## src/rtl/kf_au_arbiter.sv

```systemverilog
// ============================================================================
// Module      : kf_au_arbiter
// Description : Two-requester arbiter/sequencer for the shared Kalman AU.
//               Optional macro KF_AU_ARB_FIXED_PRIO_EN: ties go to requester 0.
// Revision    : 1.0 - initial release
// ============================================================================
`default_nettype none

module kf_au_arbiter #(
  parameter int W     = 24,
  parameter int TMO_W = 6
) (
  input  logic         clk,
  input  logic         rst_n,
  input  logic         req0,
  input  logic         req1,
  input  logic [1:0]   op0,
  input  logic [1:0]   op1,
  input  logic [W-1:0] a0,
  input  logic [W-1:0] b0,
  input  logic [W-1:0] a1,
  input  logic [W-1:0] b1,
  output logic         done0,
  output logic         done1,
  output logic [W-1:0] result,
  output logic         err,
  output logic         busy,
  output logic         au_start,
  output logic [1:0]   au_op,
  output logic [W-1:0] au_a,
  output logic [W-1:0] au_b,
  input  logic         au_done,
  input  logic [W-1:0] au_result
);

  typedef enum logic [1:0] {
    S_IDLE  = 2'd0,
    S_ISSUE = 2'd1,
    S_WAIT  = 2'd2,
    S_DONE  = 2'd3
  } state_t;

  localparam logic [TMO_W-1:0] TMO_LIMIT = '1;

  state_t           state_q, state_d;
  logic             gnt_q, gnt_d;
  logic             last_q, last_d;
  logic [TMO_W-1:0] cnt_q, cnt_d;
  logic [1:0]       au_op_q, au_op_d;
  logic [W-1:0]     au_a_q, au_a_d;
  logic [W-1:0]     au_b_q, au_b_d;
  logic [W-1:0]     result_q, result_d;
  logic             done0_q, done0_d;
  logic             done1_q, done1_d;
  logic             err_q, err_d;
  logic             busy_q, busy_d;
  logic             au_start_q, au_start_d;
  logic             tie_gnt;
  logic             pick;

`ifdef KF_AU_ARB_FIXED_PRIO_EN
  assign tie_gnt = 1'b0;
`else
  assign tie_gnt = ~last_q;
`endif

  assign pick = (req0 && req1) ? tie_gnt : req1;

  always_comb begin
    state_d    = state_q;
    gnt_d      = gnt_q;
    last_d     = last_q;
    cnt_d      = cnt_q;
    au_op_d    = au_op_q;
    au_a_d     = au_a_q;
    au_b_d     = au_b_q;
    result_d   = result_q;
    done0_d    = 1'b0;
    done1_d    = 1'b0;
    err_d      = 1'b0;
    au_start_d = 1'b0;

    case (state_q)
      S_IDLE: begin
        if (req0 || req1) begin
          gnt_d      = pick;
          last_d     = pick;
          au_op_d    = pick ? op1 : op0;
          au_a_d     = pick ? a1  : a0;
          au_b_d     = pick ? b1  : b0;
          au_start_d = 1'b1;
          state_d    = S_ISSUE;
        end
      end
      S_ISSUE: begin
        cnt_d   = '0;
        state_d = S_WAIT;
      end
      S_WAIT: begin
        // A completion on the limit cycle takes precedence over the abort.
        if (au_done) begin
          result_d = au_result;
          done0_d  = ~gnt_q;
          done1_d  = gnt_q;
          state_d  = S_DONE;
        end else if (cnt_q == TMO_LIMIT) begin
          result_d = '0;
          err_d    = 1'b1;
          done0_d  = ~gnt_q;
          done1_d  = gnt_q;
          state_d  = S_DONE;
        end else begin
          cnt_d = cnt_q + 1'b1;
        end
      end
      S_DONE: begin
        state_d = S_IDLE;
      end
      default: begin
        state_d = S_IDLE;
      end
    endcase

    busy_d = (state_d != S_IDLE);
  end

  always_ff @(posedge clk) begin
    if (!rst_n) begin
      state_q    <= S_IDLE;
      gnt_q      <= 1'b0;
      last_q     <= 1'b1;
      cnt_q      <= '0;
      au_op_q    <= '0;
      au_a_q     <= '0;
      au_b_q     <= '0;
      result_q   <= '0;
      done0_q    <= 1'b0;
      done1_q    <= 1'b0;
      err_q      <= 1'b0;
      busy_q     <= 1'b0;
      au_start_q <= 1'b0;
    end else begin
      state_q    <= state_d;
      gnt_q      <= gnt_d;
      last_q     <= last_d;
      cnt_q      <= cnt_d;
      au_op_q    <= au_op_d;
      au_a_q     <= au_a_d;
      au_b_q     <= au_b_d;
      result_q   <= result_d;
      done0_q    <= done0_d;
      done1_q    <= done1_d;
      err_q      <= err_d;
      busy_q     <= busy_d;
      au_start_q <= au_start_d;
    end
  end

  assign done0    = done0_q;
  assign done1    = done1_q;
  assign result   = result_q;
  assign err      = err_q;
  assign busy     = busy_q;
  assign au_start = au_start_q;
  assign au_op    = au_op_q;
  assign au_a     = au_a_q;
  assign au_b     = au_b_q;

endmodule

`default_nettype wire

```

## config.mk

```make
export PLATFORM = ihp-sg13g2
export DESIGN_NAME = kf_au_arbiter
export DESIGN_NICKNAME = d
export VERILOG_FILES = /design/src/rtl/kf_au_arbiter.sv
export SDC_FILE = /design/constraint.sdc
export NUM_CORES = 1
export LEC_CHECK = 0
export BUFFER_PORTS_ARGS = -buffer_cell sg13g2_buf_2
export CORE_MARGIN = 20
export CORE_UTILIZATION = 50
export CTS_CLUSTER_DIAMETER = 30
export CTS_CLUSTER_SIZE = 7
export DETAILED_ROUTE_END_ITERATION = 6
export MAX_ROUTING_LAYER = Metal4
export PLACE_DENSITY = 0.8
export SLEW_MARGIN = 20
export SYNTH_ARGS = -nofsm -noshare
export SYNTH_HDL_FRONTEND = slang
export SYNTH_SLANG_ARGS = --single-unit
export TNS_END_PERCENT = 5
```

## constraint.sdc

```tcl
create_clock -name clk -period 1.3 [get_ports clk]
set_input_delay 0.39 -clock clk [delete_from_list [all_inputs] [get_ports clk]]
set_output_delay 0.39 -clock clk [all_outputs]
set_load 0.02 [all_outputs]
```

==> results.sh, run 1 <==
export IMPL_status="finished, violations left"
export IMPL_violations="fanout limit"
export IMPL_grt_pass1_vias=4516
export IMPL_drc=0
export IMPL_gp_congestion=0.766
export IMPL_holdBufCountCts=0
export IMPL_hp_start="au_result[16]"
export IMPL_yosysUniqueCellTypes=28
export IMPL_yosysTopAreaCell="dfrbpq_1"
export IMPL_fin_hold_ws_ps=214
export IMPL_numCtsBuffers=17
export IMPL_tightest_slew_ps=213
export IMPL_hold_path_class="in -> reg"
export IMPL_core_area_um2=16000
export IMPL_dp_hpwl_um=17000
export IMPL_r2r_start="state_q[1]"
export IMPL_postCtsSetupBuffers=0
export IMPL_final_nets=972
export IMPL_cts_root_buf="buf_4"
export IMPL_final_fill_count=759
export IMPL_rows=33
export IMPL_htreeDepth=4
export IMPL_clk_latency_ps=330
export IMPL_synthTopCellsByArea="dfrbpq_1 (52%), mux2_1 (12%), o21ai_1 (8.2%)"
export IMPL_stdcell_area_um2=11500
export IMPL_clk_pin_slew_ps=30
export IMPL_synth_top_area_share_pct=52.3
export IMPL_grt_max_degree=17
export IMPL_antenna_cells=0
export IMPL_hold_end="result[16]"
export IMPL_drtIter0Drc=200
export IMPL_wirelength_metal2_um=10800
export IMPL_end_kind="flop"
export IMPL_maxClockFrequency_ghz=0.856
export IMPL_grt_pass1_wl_um=30500
export IMPL_synth_most_common_cell="inv_1"
export IMPL_worstHoldPathCells=3
export IMPL_post_cts_resize_count=0
export IMPL_synth_seq_cells=89
export IMPL_dpl_cell_area_um2=11100
export IMPL_die_w_um=169
export IMPL_finalCriticalPeriod_ps=1170
export IMPL_powerDensity_nw_per_um2=601
export IMPL_portBuffers=207
export IMPL_ios=208
export IMPL_r2r_end="au_a[18]"
export IMPL_wl_per_cell_um=23.7
export IMPL_wirelength_um=20100
export IMPL_cp_required_ps=1510
export IMPL_clock_path_buffers=2
export IMPL_cts_tree="built"
export IMPL_ant_nets=0
export IMPL_ys_warn_count=1
export IMPL_rsz0062_at_grt="no"
export IMPL_clock_skew_ps=6.34
export IMPL_wl_metal4_um=300
export IMPL_final_max_slew_violation_count=0
export IMPL_leakage_uw=0.359
export IMPL_maxCapViolCount=0
export IMPL_synthToLayoutAreaGrowth_pct=38.1
export IMPL_track_usage_pct=13.2
export IMPL_antenna_found_initial=0
export IMPL_timing_reg2reg_setup_slack_ps=130
export IMPL_overflow=0
export IMPL_netlist_area_um2=8340
export IMPL_synth_cells=509
export IMPL_via_count=4267
export IMPL_critPathMaxFanout=7
export IMPL_total_power_uw=6920
export IMPL_die_h_um=169
export IMPL_rr_worst_depth=6
export IMPL_slew_headroom_pct=91.5
export IMPL_seq_area_frac_synth_pct=52.3
export IMPL_ys_top_cells_by_count="inv_1 (108), dfrbpq_1 (89), o21ai_1 (75), a21oi_1 (60), mux2_1 (53)"
export IMPL_wl_metal3_um=9000
export IMPL_start_util_pct=52.0
export IMPL_ys_flop_type="dfrbpq_1"
export IMPL_tapCellCount=0
export IMPL_hold_viol_final=0
export IMPL_finalCritPeriodShare_pct=89.9
export IMPL_crit_type="reg -> reg"
export IMPL_setup_violations=0
export IMPL_drive_above_1_share_pct=30.0
export IMPL_dieArea_um2=28600
export IMPL_tns_ps=0
export IMPL_worstPathArrival_ps=1380
export IMPL_viasPerCell=5.03
export IMPL_vdd_drop_max_v=0.00631
export IMPL_cts_sinks=89
export IMPL_cp_start_kind="flop"
export IMPL_drv_fanout=1
export IMPL_drt_pass1_iterations=4
export IMPL_syn_area_per_cell_um2=16.4
## state kept, by name, summed over array words and instances (netlist names), 2 cells and up
signal and cells:
au_a 24, result 24, cnt_q 6, state_q 2, au_b 24, au_op 2
## layout make-up
class	count	area, um^2	share of cell area, %
Tie cell	89	646	5.61
Inverter	108	588	5.10
Multi-Input combinational cell	275	2970	25.7
Sequential cell	89	4360	37.8
Clock inverter	7	38.1	0.331
Clock buffer	17	392	3.40
Timing Repair Buffer	263	2530	22.0
## where the power goes
part | internal [uW] | switching (uW)
logic | 532 | 629
clock network | 944 | 685
registers | 4030 | 98.8
## cell families (layout without fill, tap and decap cells)
family | count (synthesis) | after routing | synth area share (%)
buffers and inverters | 144 | 395 | 12.1
AOI/OAI and AO/OA | 139 | 139 | 15.3
DFF | 89 | 89 | 52.3
and+or+nand+nor | 82 | 82 | 8.55
muxes | 53 | 53 | 11.5
other | 1 | 89 | 0.0870
xor gates and xnor gates | 1 | 1 | 0.174
## per-layer routing
| layer | track usage [%] | part of all wire (%) | vias up |
|---|---|---|---|
| Metal1 | - | - | 2308 |
| Metal2 | 24.1 | 54 | 1895 |
| Metal3 | 14.9 | 45 | 64 |
| Metal4 | 0.144 | 1.5 | 0 |
| Metal5 | - | 0 | - |
## per-stage QoR
step / setup WS (ps) / util [%] / instances
after floorplan: 195 / - / 597
after global placement: 76.2 / 69.1 / 824
after detailed placement: 26.0 / 69.1 / 824
after CTS: 119 / 71.8 / 848
after global routing: 0.806 / 71.8 / 848
final: 131 / 71.8 / 848
## critical path, cell delays in order, from the launching register on
cell and delay (ps):
dfrbpq_1 230, nor2_1 120, nor2b_2 220, buf_4 150, buf_1 150, o21ai_1 100
a21oi_1 80
## cells in the final DEF, fill, tap and decap left out, drive strengths merged
master	count
a21o	3
a21oi	61
and2	2
and3	2
and4	1
buf	280
dfrbpq	89
inv	115
mux2	53
nand2	32
nand2b	3
nand3	25
nand4	1
nor2	6
nor2b	2
nor3	5
nor4	2
o21ai	75
or4	1
tiehi	89
xor2	1
## worst max-delay path by stage
stage                from    endpoint  slack, ps  cells past startpoint
2_1_floorplan        req1     au_a[0]        200                      6
3_3_place_gp         req1    au_a[12]         80                      7
3_5_place_dp         req1    au_a[23]         30                      8
4_1_cts        state_q[1]    au_a[18]        120                      6
5_1_grt        state_q[1]  result[21]        0.8                      5
6_report       state_q[1]    au_a[18]        130                      6
Note: power is estimated with default switching activity, not from simulation.
==> run 2: changes to the inputs <==
==> constraint.sdc (replaced) <==
create_clock -name clk -period 1.3 [get_ports clk]
set_input_delay 0.26 -clock clk [delete_from_list [all_inputs] [get_ports clk]]
set_output_delay 0.26 -clock clk [all_outputs]
set_load 0.02 [all_outputs]
==> run 2 against run 1 <==
The flow still finishes with violations (fanout limit). Clock power hardly changed. Utilization about the same. Highest routed layer unchanged. Clock skew fell by 3.0 ps. Maximum frequency grew 0.23%. Global-route usage is 0.14 points lower. Register-to-register slack barely moved. Critical path type unchanged. Worst setup slack improved by 2.7 ps. Final cell count rose by 1.3%.
==> results.sh, run 2 (synthesized netlist as in run 1, its figures left out) <==
export IMPL_die_h_um=169
export IMPL_pwr_share_seq_pct=59.7
export IMPL_wl_metal4_um=576
export IMPL_wl_per_cell_um=23.2
export IMPL_hold_viol_final=0
export IMPL_track_usage_pct=13.1
export IMPL_gp_congestion=0.769
export IMPL_via_count=4332
export IMPL_dp_hpwl_um=16900
export IMPL_wirelength_metal2_um=10400
export IMPL_drive_above_1_share_pct=29.0
export IMPL_grt_pass1_vias=4534
export IMPL_r2r_start="state_q[0]"
export IMPL_leakage_uw=0.368
export IMPL_slowest_delay_ps=220
export IMPL_cts_root_buf="buf_4"
export IMPL_crit_type="reg -> reg"
export IMPL_synthToLayoutAreaGrowth_pct=38.1
export IMPL_final_nets=983
export IMPL_overflow=0
export IMPL_slowest_stage="dfrbpq_1"
export IMPL_combinationalPowerShare_pct=16.8
export IMPL_clock_path_buffers=2
export IMPL_tapCellCount=0
export IMPL_ios=208
export IMPL_numCtsBuffers=17
export IMPL_finalCritPeriodShare_pct=89.7
export IMPL_cts_tree="built"
export IMPL_maxCapViolCount=0
export IMPL_antenna_cells=0
export IMPL_start_util_pct=52.0
export IMPL_timing_reg2reg_setup_slack_ps=130
export IMPL_layout_cells_non_filler=859
export IMPL_r2r_end="au_a[1]"
export IMPL_vdd_drop_max_v=0.0130
export IMPL_cp_endpoint="au_a[1]"
export IMPL_rr_worst_depth=7
export IMPL_drt_pass1_iterations=4
export IMPL_violations="fanout limit"
export IMPL_cp_start_kind="flop"
export IMPL_wl_metal3_um=8910
export IMPL_final_cell_mix="buf_2 (215), inv_1 (115), tiehi (89)"
export IMPL_cts_sinks=89
export IMPL_end_kind="flop"
export IMPL_antenna_found_initial=0
export IMPL_clk_pin_slew_ps=30
export IMPL_clock_skew_ps=3.31
export IMPL_powerDensity_nw_per_um2=601
export IMPL_finalCriticalPeriod_ps=1170
export IMPL_wirelength_um=19900
export IMPL_fin_ws_ps=134
export IMPL_cp_startpoint="state_q[0]"
export IMPL_crit_top_cell="buf_2"
export IMPL_swShare_pct=20.4
export IMPL_holdBufCountCts=0
export IMPL_clk_latency_ps=330
export IMPL_core_area_um2=16000
export IMPL_htreeDepth=4
export IMPL_drtIter0Drc=159
export IMPL_worstPathArrival_ps=1380
export IMPL_grt_max_degree=17
export IMPL_status="finished, violations left"
export IMPL_clockPowerShare_pct=23.5
export IMPL_dieArea_um2=28600
export IMPL_rsz0062_at_grt="no"
export IMPL_layout_commonest_cell="buf_2"
export IMPL_hold_path_class="in -> reg"
export IMPL_path_cells="nor2_2, nor2b_2, buf_4, buf_2, buf_2, buf_1, a21oi_1"
export IMPL_critPathMaxFanout=8
export IMPL_viasPerCell=5.04
export IMPL_slew_headroom_pct=90.9
export IMPL_tns_ps=0
export IMPL_die_w_um=169
export IMPL_internal_power_uw=5510
export IMPL_drv_fanout=1
export IMPL_rows=33
export IMPL_drc=0
export IMPL_ant_nets=0
export IMPL_power_switching_uw=1410
export IMPL_pre_cts_ws_ps=-31.7
export IMPL_place_inst=834
export IMPL_portBuffers=207
export IMPL_setup_violations=0
export IMPL_cp_required_ps=1510
export IMPL_grt_pass1_wl_um=30200
export IMPL_final_max_slew_violation_count=0
export IMPL_tightest_slew_ps=228
export IMPL_maxClockFrequency_ghz=0.858
[run 2: cell count changes in the layout (fill, tap and decap cells not counted), moves of 2 or more]
| cell | previous run | this run |
|---|---|---|
| buf_1 | 31 | 49 |
| buf_2 | 218 | 215 |
| buf_4 | 6 | 3 |
| buf_16 | 2 | 0 |
[run 2: power by group through the flow]
stage,registers (uW),logic (uW),clock network (uW)
3_3_place_gp,4160,1110,0
5_1_grt,4150,1270,1760
2_1_floorplan,4280,534,0
3_5_place_dp,4170,1150,0
6_report,4130,1160,1630
4_1_cts,4130,1160,1670
[run 2: worst min path at each step]
stage	endpoint	cells after the start	startpoint	slack [ps]
final	result[10]	3	au_result[10]	90
after global routing	result[16]	3	au_result[16]	70
after CTS	result[10]	3	au_result[10]	70
after detailed placement	result[3]	2	result[3]	280
after global placement	result[16]	2	result[16]	280
after floorplan	done0	1	gnt_q	250
[run 2: what timing repair did]
| item | 4_1_cts | 5_1_grt |
|---|---|---|
| setup buffers | 1 | 0 |
| resized for setup | 0 | 4 |
| setup endpoints to repair | 5 | 23 |
[run 2: layer usage]
layer   part of all wire (%)  GRT usage, %
Metal2                    52          23.9
Metal3                    45          14.9
Metal4                   2.9             0
Metal5                     0             -
[run 2: critical path: cells and delay by family (launching register included)]
kind	cells	cell delay, ps
buffers and inverters	4	490
AND/OR/NAND/NOR	2	260
flip-flops	1	220
AO/OA/AOI/OAI	1	70
[run 2: metrics by stage]
stage,util (%),hold slack [ps],power (uW),instance area [um^2]
6_report,71.8,85.6,6920,11500
5_1_grt,71.8,66.8,7180,11500
4_1_cts,71.7,73.1,6960,11500
3_5_place_dp,69.0,284,5320,11100
3_3_place_gp,68.9,281,5270,11100
2_1_floorplan,-,249,4820,8980
[run 2: cell type report]
type                       count  area, um^2
clock buffer                  17         392
sequential                    89        4360
clock inverter                 7        38.1
multi-input combinational    275        2970
inverter                     108         588
tie                           89         646
fill                         710        4530
timing repair buffer         274        2520
==> run 3: changes to the inputs <==
--- a/config.mk
+++ b/config.mk
@@ -12,7 +12,7 @@
 export CTS_CLUSTER_SIZE = 7
 export DETAILED_ROUTE_END_ITERATION = 6
 export MAX_ROUTING_LAYER = Metal4
-export PLACE_DENSITY = 0.8
+export PLACE_DENSITY = 0.85
 export SLEW_MARGIN = 20
 export SYNTH_ARGS = -nofsm -noshare
 export SYNTH_HDL_FRONTEND = slang
==> run 3 against run 2 <==
The flow still finishes with violations (fanout limit). Final cell count did not move. Utilization fell by 0.31 points. Die area did not move. Sequential cell count did not move. Combinational power barely moved. Clock skew barely moved. Critical path type unchanged. Largest cell class unchanged.
==> results.sh, run 3 (synthesized netlist as in run 1, its figures left out) <==
export IMPL_viasPerCell=5.11
export IMPL_crit_top_cell="buf_2"
export IMPL_wirelength_um=20900
export IMPL_die_h_um=169
export IMPL_core_area_um2=16000
export IMPL_via_count=4386
export IMPL_path_cells="nor2_2, nor2b_2, buf_2, buf_2, buf_1, o21ai_1, a21oi_1"
export IMPL_total_power_uw=6920
export IMPL_final_max_slew_violation_count=0
export IMPL_maxClockFrequency_ghz=0.836
export IMPL_cts_root_buf="buf_4"
export IMPL_pwr_share_seq_pct=59.8
export IMPL_slowest_delay_ps=230
export IMPL_wl_metal3_um=9260
export IMPL_cpLargestDelayFamily="buffers and inverters"
export IMPL_path_buf_inv=3
export IMPL_wl_metal4_um=380
export IMPL_violations="fanout limit"
export IMPL_place_inst=831
export IMPL_critPathMaxFanout=8
export IMPL_overflow=0
export IMPL_antenna_found_initial=0
export IMPL_finalCriticalPeriod_ps=1200
export IMPL_track_usage_pct=13.7
export IMPL_final_fill_count=754
export IMPL_drc=0
export IMPL_r2r_start="state_q[1]"
export IMPL_slowest_stage="dfrbpq_1"
export IMPL_use_metal3_pct=15.3
export IMPL_swShare_pct=20.7
export IMPL_ant_nets=0
export IMPL_status="finished, violations left"
export IMPL_grt_max_degree=17
export IMPL_layout_cells_non_filler=859
export IMPL_final_nets=983
export IMPL_cp_start_kind="flop"
export IMPL_antenna_cells=0
export IMPL_tapCellCount=0
export IMPL_cts_sinks=89
export IMPL_ios=208
export IMPL_hold_viol_final=0
export IMPL_drive_above_1_share_pct=28.8
export IMPL_tns_ps=0
export IMPL_rsz0062_at_grt="yes"
export IMPL_start_util_pct=52.0
export IMPL_clk_latency_ps=340
export IMPL_synthToLayoutAreaGrowth_pct=37.5
export IMPL_holdBufCountCts=0
export IMPL_maxCapViolCount=0
export IMPL_vdd_drop_max_v=0.00844
export IMPL_htreeDepth=4
export IMPL_drv_fanout=1
export IMPL_busiest_layer="Metal2"
export IMPL_hp_start="au_result[8]"
export IMPL_hold_path_class="in -> reg"
export IMPL_cp_startpoint="state_q[1]"
export IMPL_clk_pin_slew_ps=30
export IMPL_wl_per_cell_um=24.4
export IMPL_dp_hpwl_um=17800
export IMPL_grt_pass1_wl_um=31800
export IMPL_combinationalPowerShare_pct=16.6
export IMPL_portBuffers=207
export IMPL_power_switching_uw=1430
export IMPL_numCtsBuffers=17
export IMPL_leakage_uw=0.360
export IMPL_finalCritPeriodShare_pct=92.0
export IMPL_final_cell_mix="buf_2 (217), inv_1 (115), dfrbpq_1 (89), tiehi (89), o21ai_1 (75)"
export IMPL_grt_pass1_vias=4666
export IMPL_drtIter0Drc=190
export IMPL_drt_pass1_iterations=4
export IMPL_powerDensity_nw_per_um2=603
export IMPL_groute_layer_metal2_usage_pct=25.5
export IMPL_setup_violations=0
export IMPL_layout_commonest_cell="buf_2"
export IMPL_gp_congestion=0.779
export IMPL_die_w_um=169
export IMPL_clock_skew_ps=3.16
export IMPL_internal_power_uw=5480
export IMPL_rows=33
export IMPL_end_kind="flop"
export IMPL_wirelength_metal2_um=11300
export IMPL_worstPathArrival_ps=1400
export IMPL_cts_tree="built"
export IMPL_metal4_usage_pct=0
export IMPL_clockPowerShare_pct=23.6
export IMPL_dieArea_um2=28600
export IMPL_crit_type="reg -> reg"
export IMPL_cp_required_ps=1510
export IMPL_slew_headroom_pct=92.2
export IMPL_clock_path_buffers=2
export IMPL_tightest_slew_ps=195
[run 3: metal layers]
metal	up-vias	share of wire, %
Metal4	0	1.8
Metal2	1969	54
Metal3	89	44
Metal1	2328	-
Metal5	-	0
[run 3: worst paths after layout]
check | end | slack (ps) | cells after the start
hold reg to reg | done0 | 280 | 1
setup reg to reg | au_a[21] | 100 | 7
hold / removal | result[8] | 90 | 3
setup / recovery | au_a[21] | 100 | 7
[run 3: per-stage QoR]
step | hold slack [ps] | utilization (%) | worst slack, ps | area (um^2)
after floorplan | 249 | - | 321 | 8980
after global placement | 272 | 68.5 | 168 | 11000
after detailed placement | 279 | 68.6 | 45.0 | 11000
after CTS | 74.6 | 71.2 | 23.2 | 11400
after global routing | 61.8 | 71.5 | -16.4 | 11500
final | 85.4 | 71.5 | 105 | 11500
[run 3: layout make-up]
cell class	count	area, um^2	area share (%)
Clock buffer	17	392	3.42
Multi-Input combinational cell	275	2980	25.9
Timing Repair Buffer	274	2470	21.5
Sequential cell	89	4360	38.0
Tie cell	89	646	5.63
Clock inverter	7	38.1	0.332
Inverter	108	588	5.12
[run 3: timing repair]
action                     CTS  global route
setup buffers                0             4
resized for setup            0             2
setup endpoints to repair    0             6
[run 3: worst register-to-register path, stage delays in order (launching register included)]
cell      delay, ps
dfrbpq_1        230
nor2_2          100
nor2b_2         160
buf_2           150
buf_2           110
buf_1           150
o21ai_1          90
a21oi_1          80
[run 3: power groups by stage]
| stage | clock network [uW] | logic [uW] | registers [uW] |
|---|---|---|---|
| after floorplan | 0 | 534 | 4280 |
| after global placement | 0 | 1080 | 4160 |
| after detailed placement | 0 | 1120 | 4180 |
| after CTS | 1680 | 1130 | 4140 |
| after global routing | 1760 | 1250 | 4150 |
| final | 1630 | 1150 | 4140 |
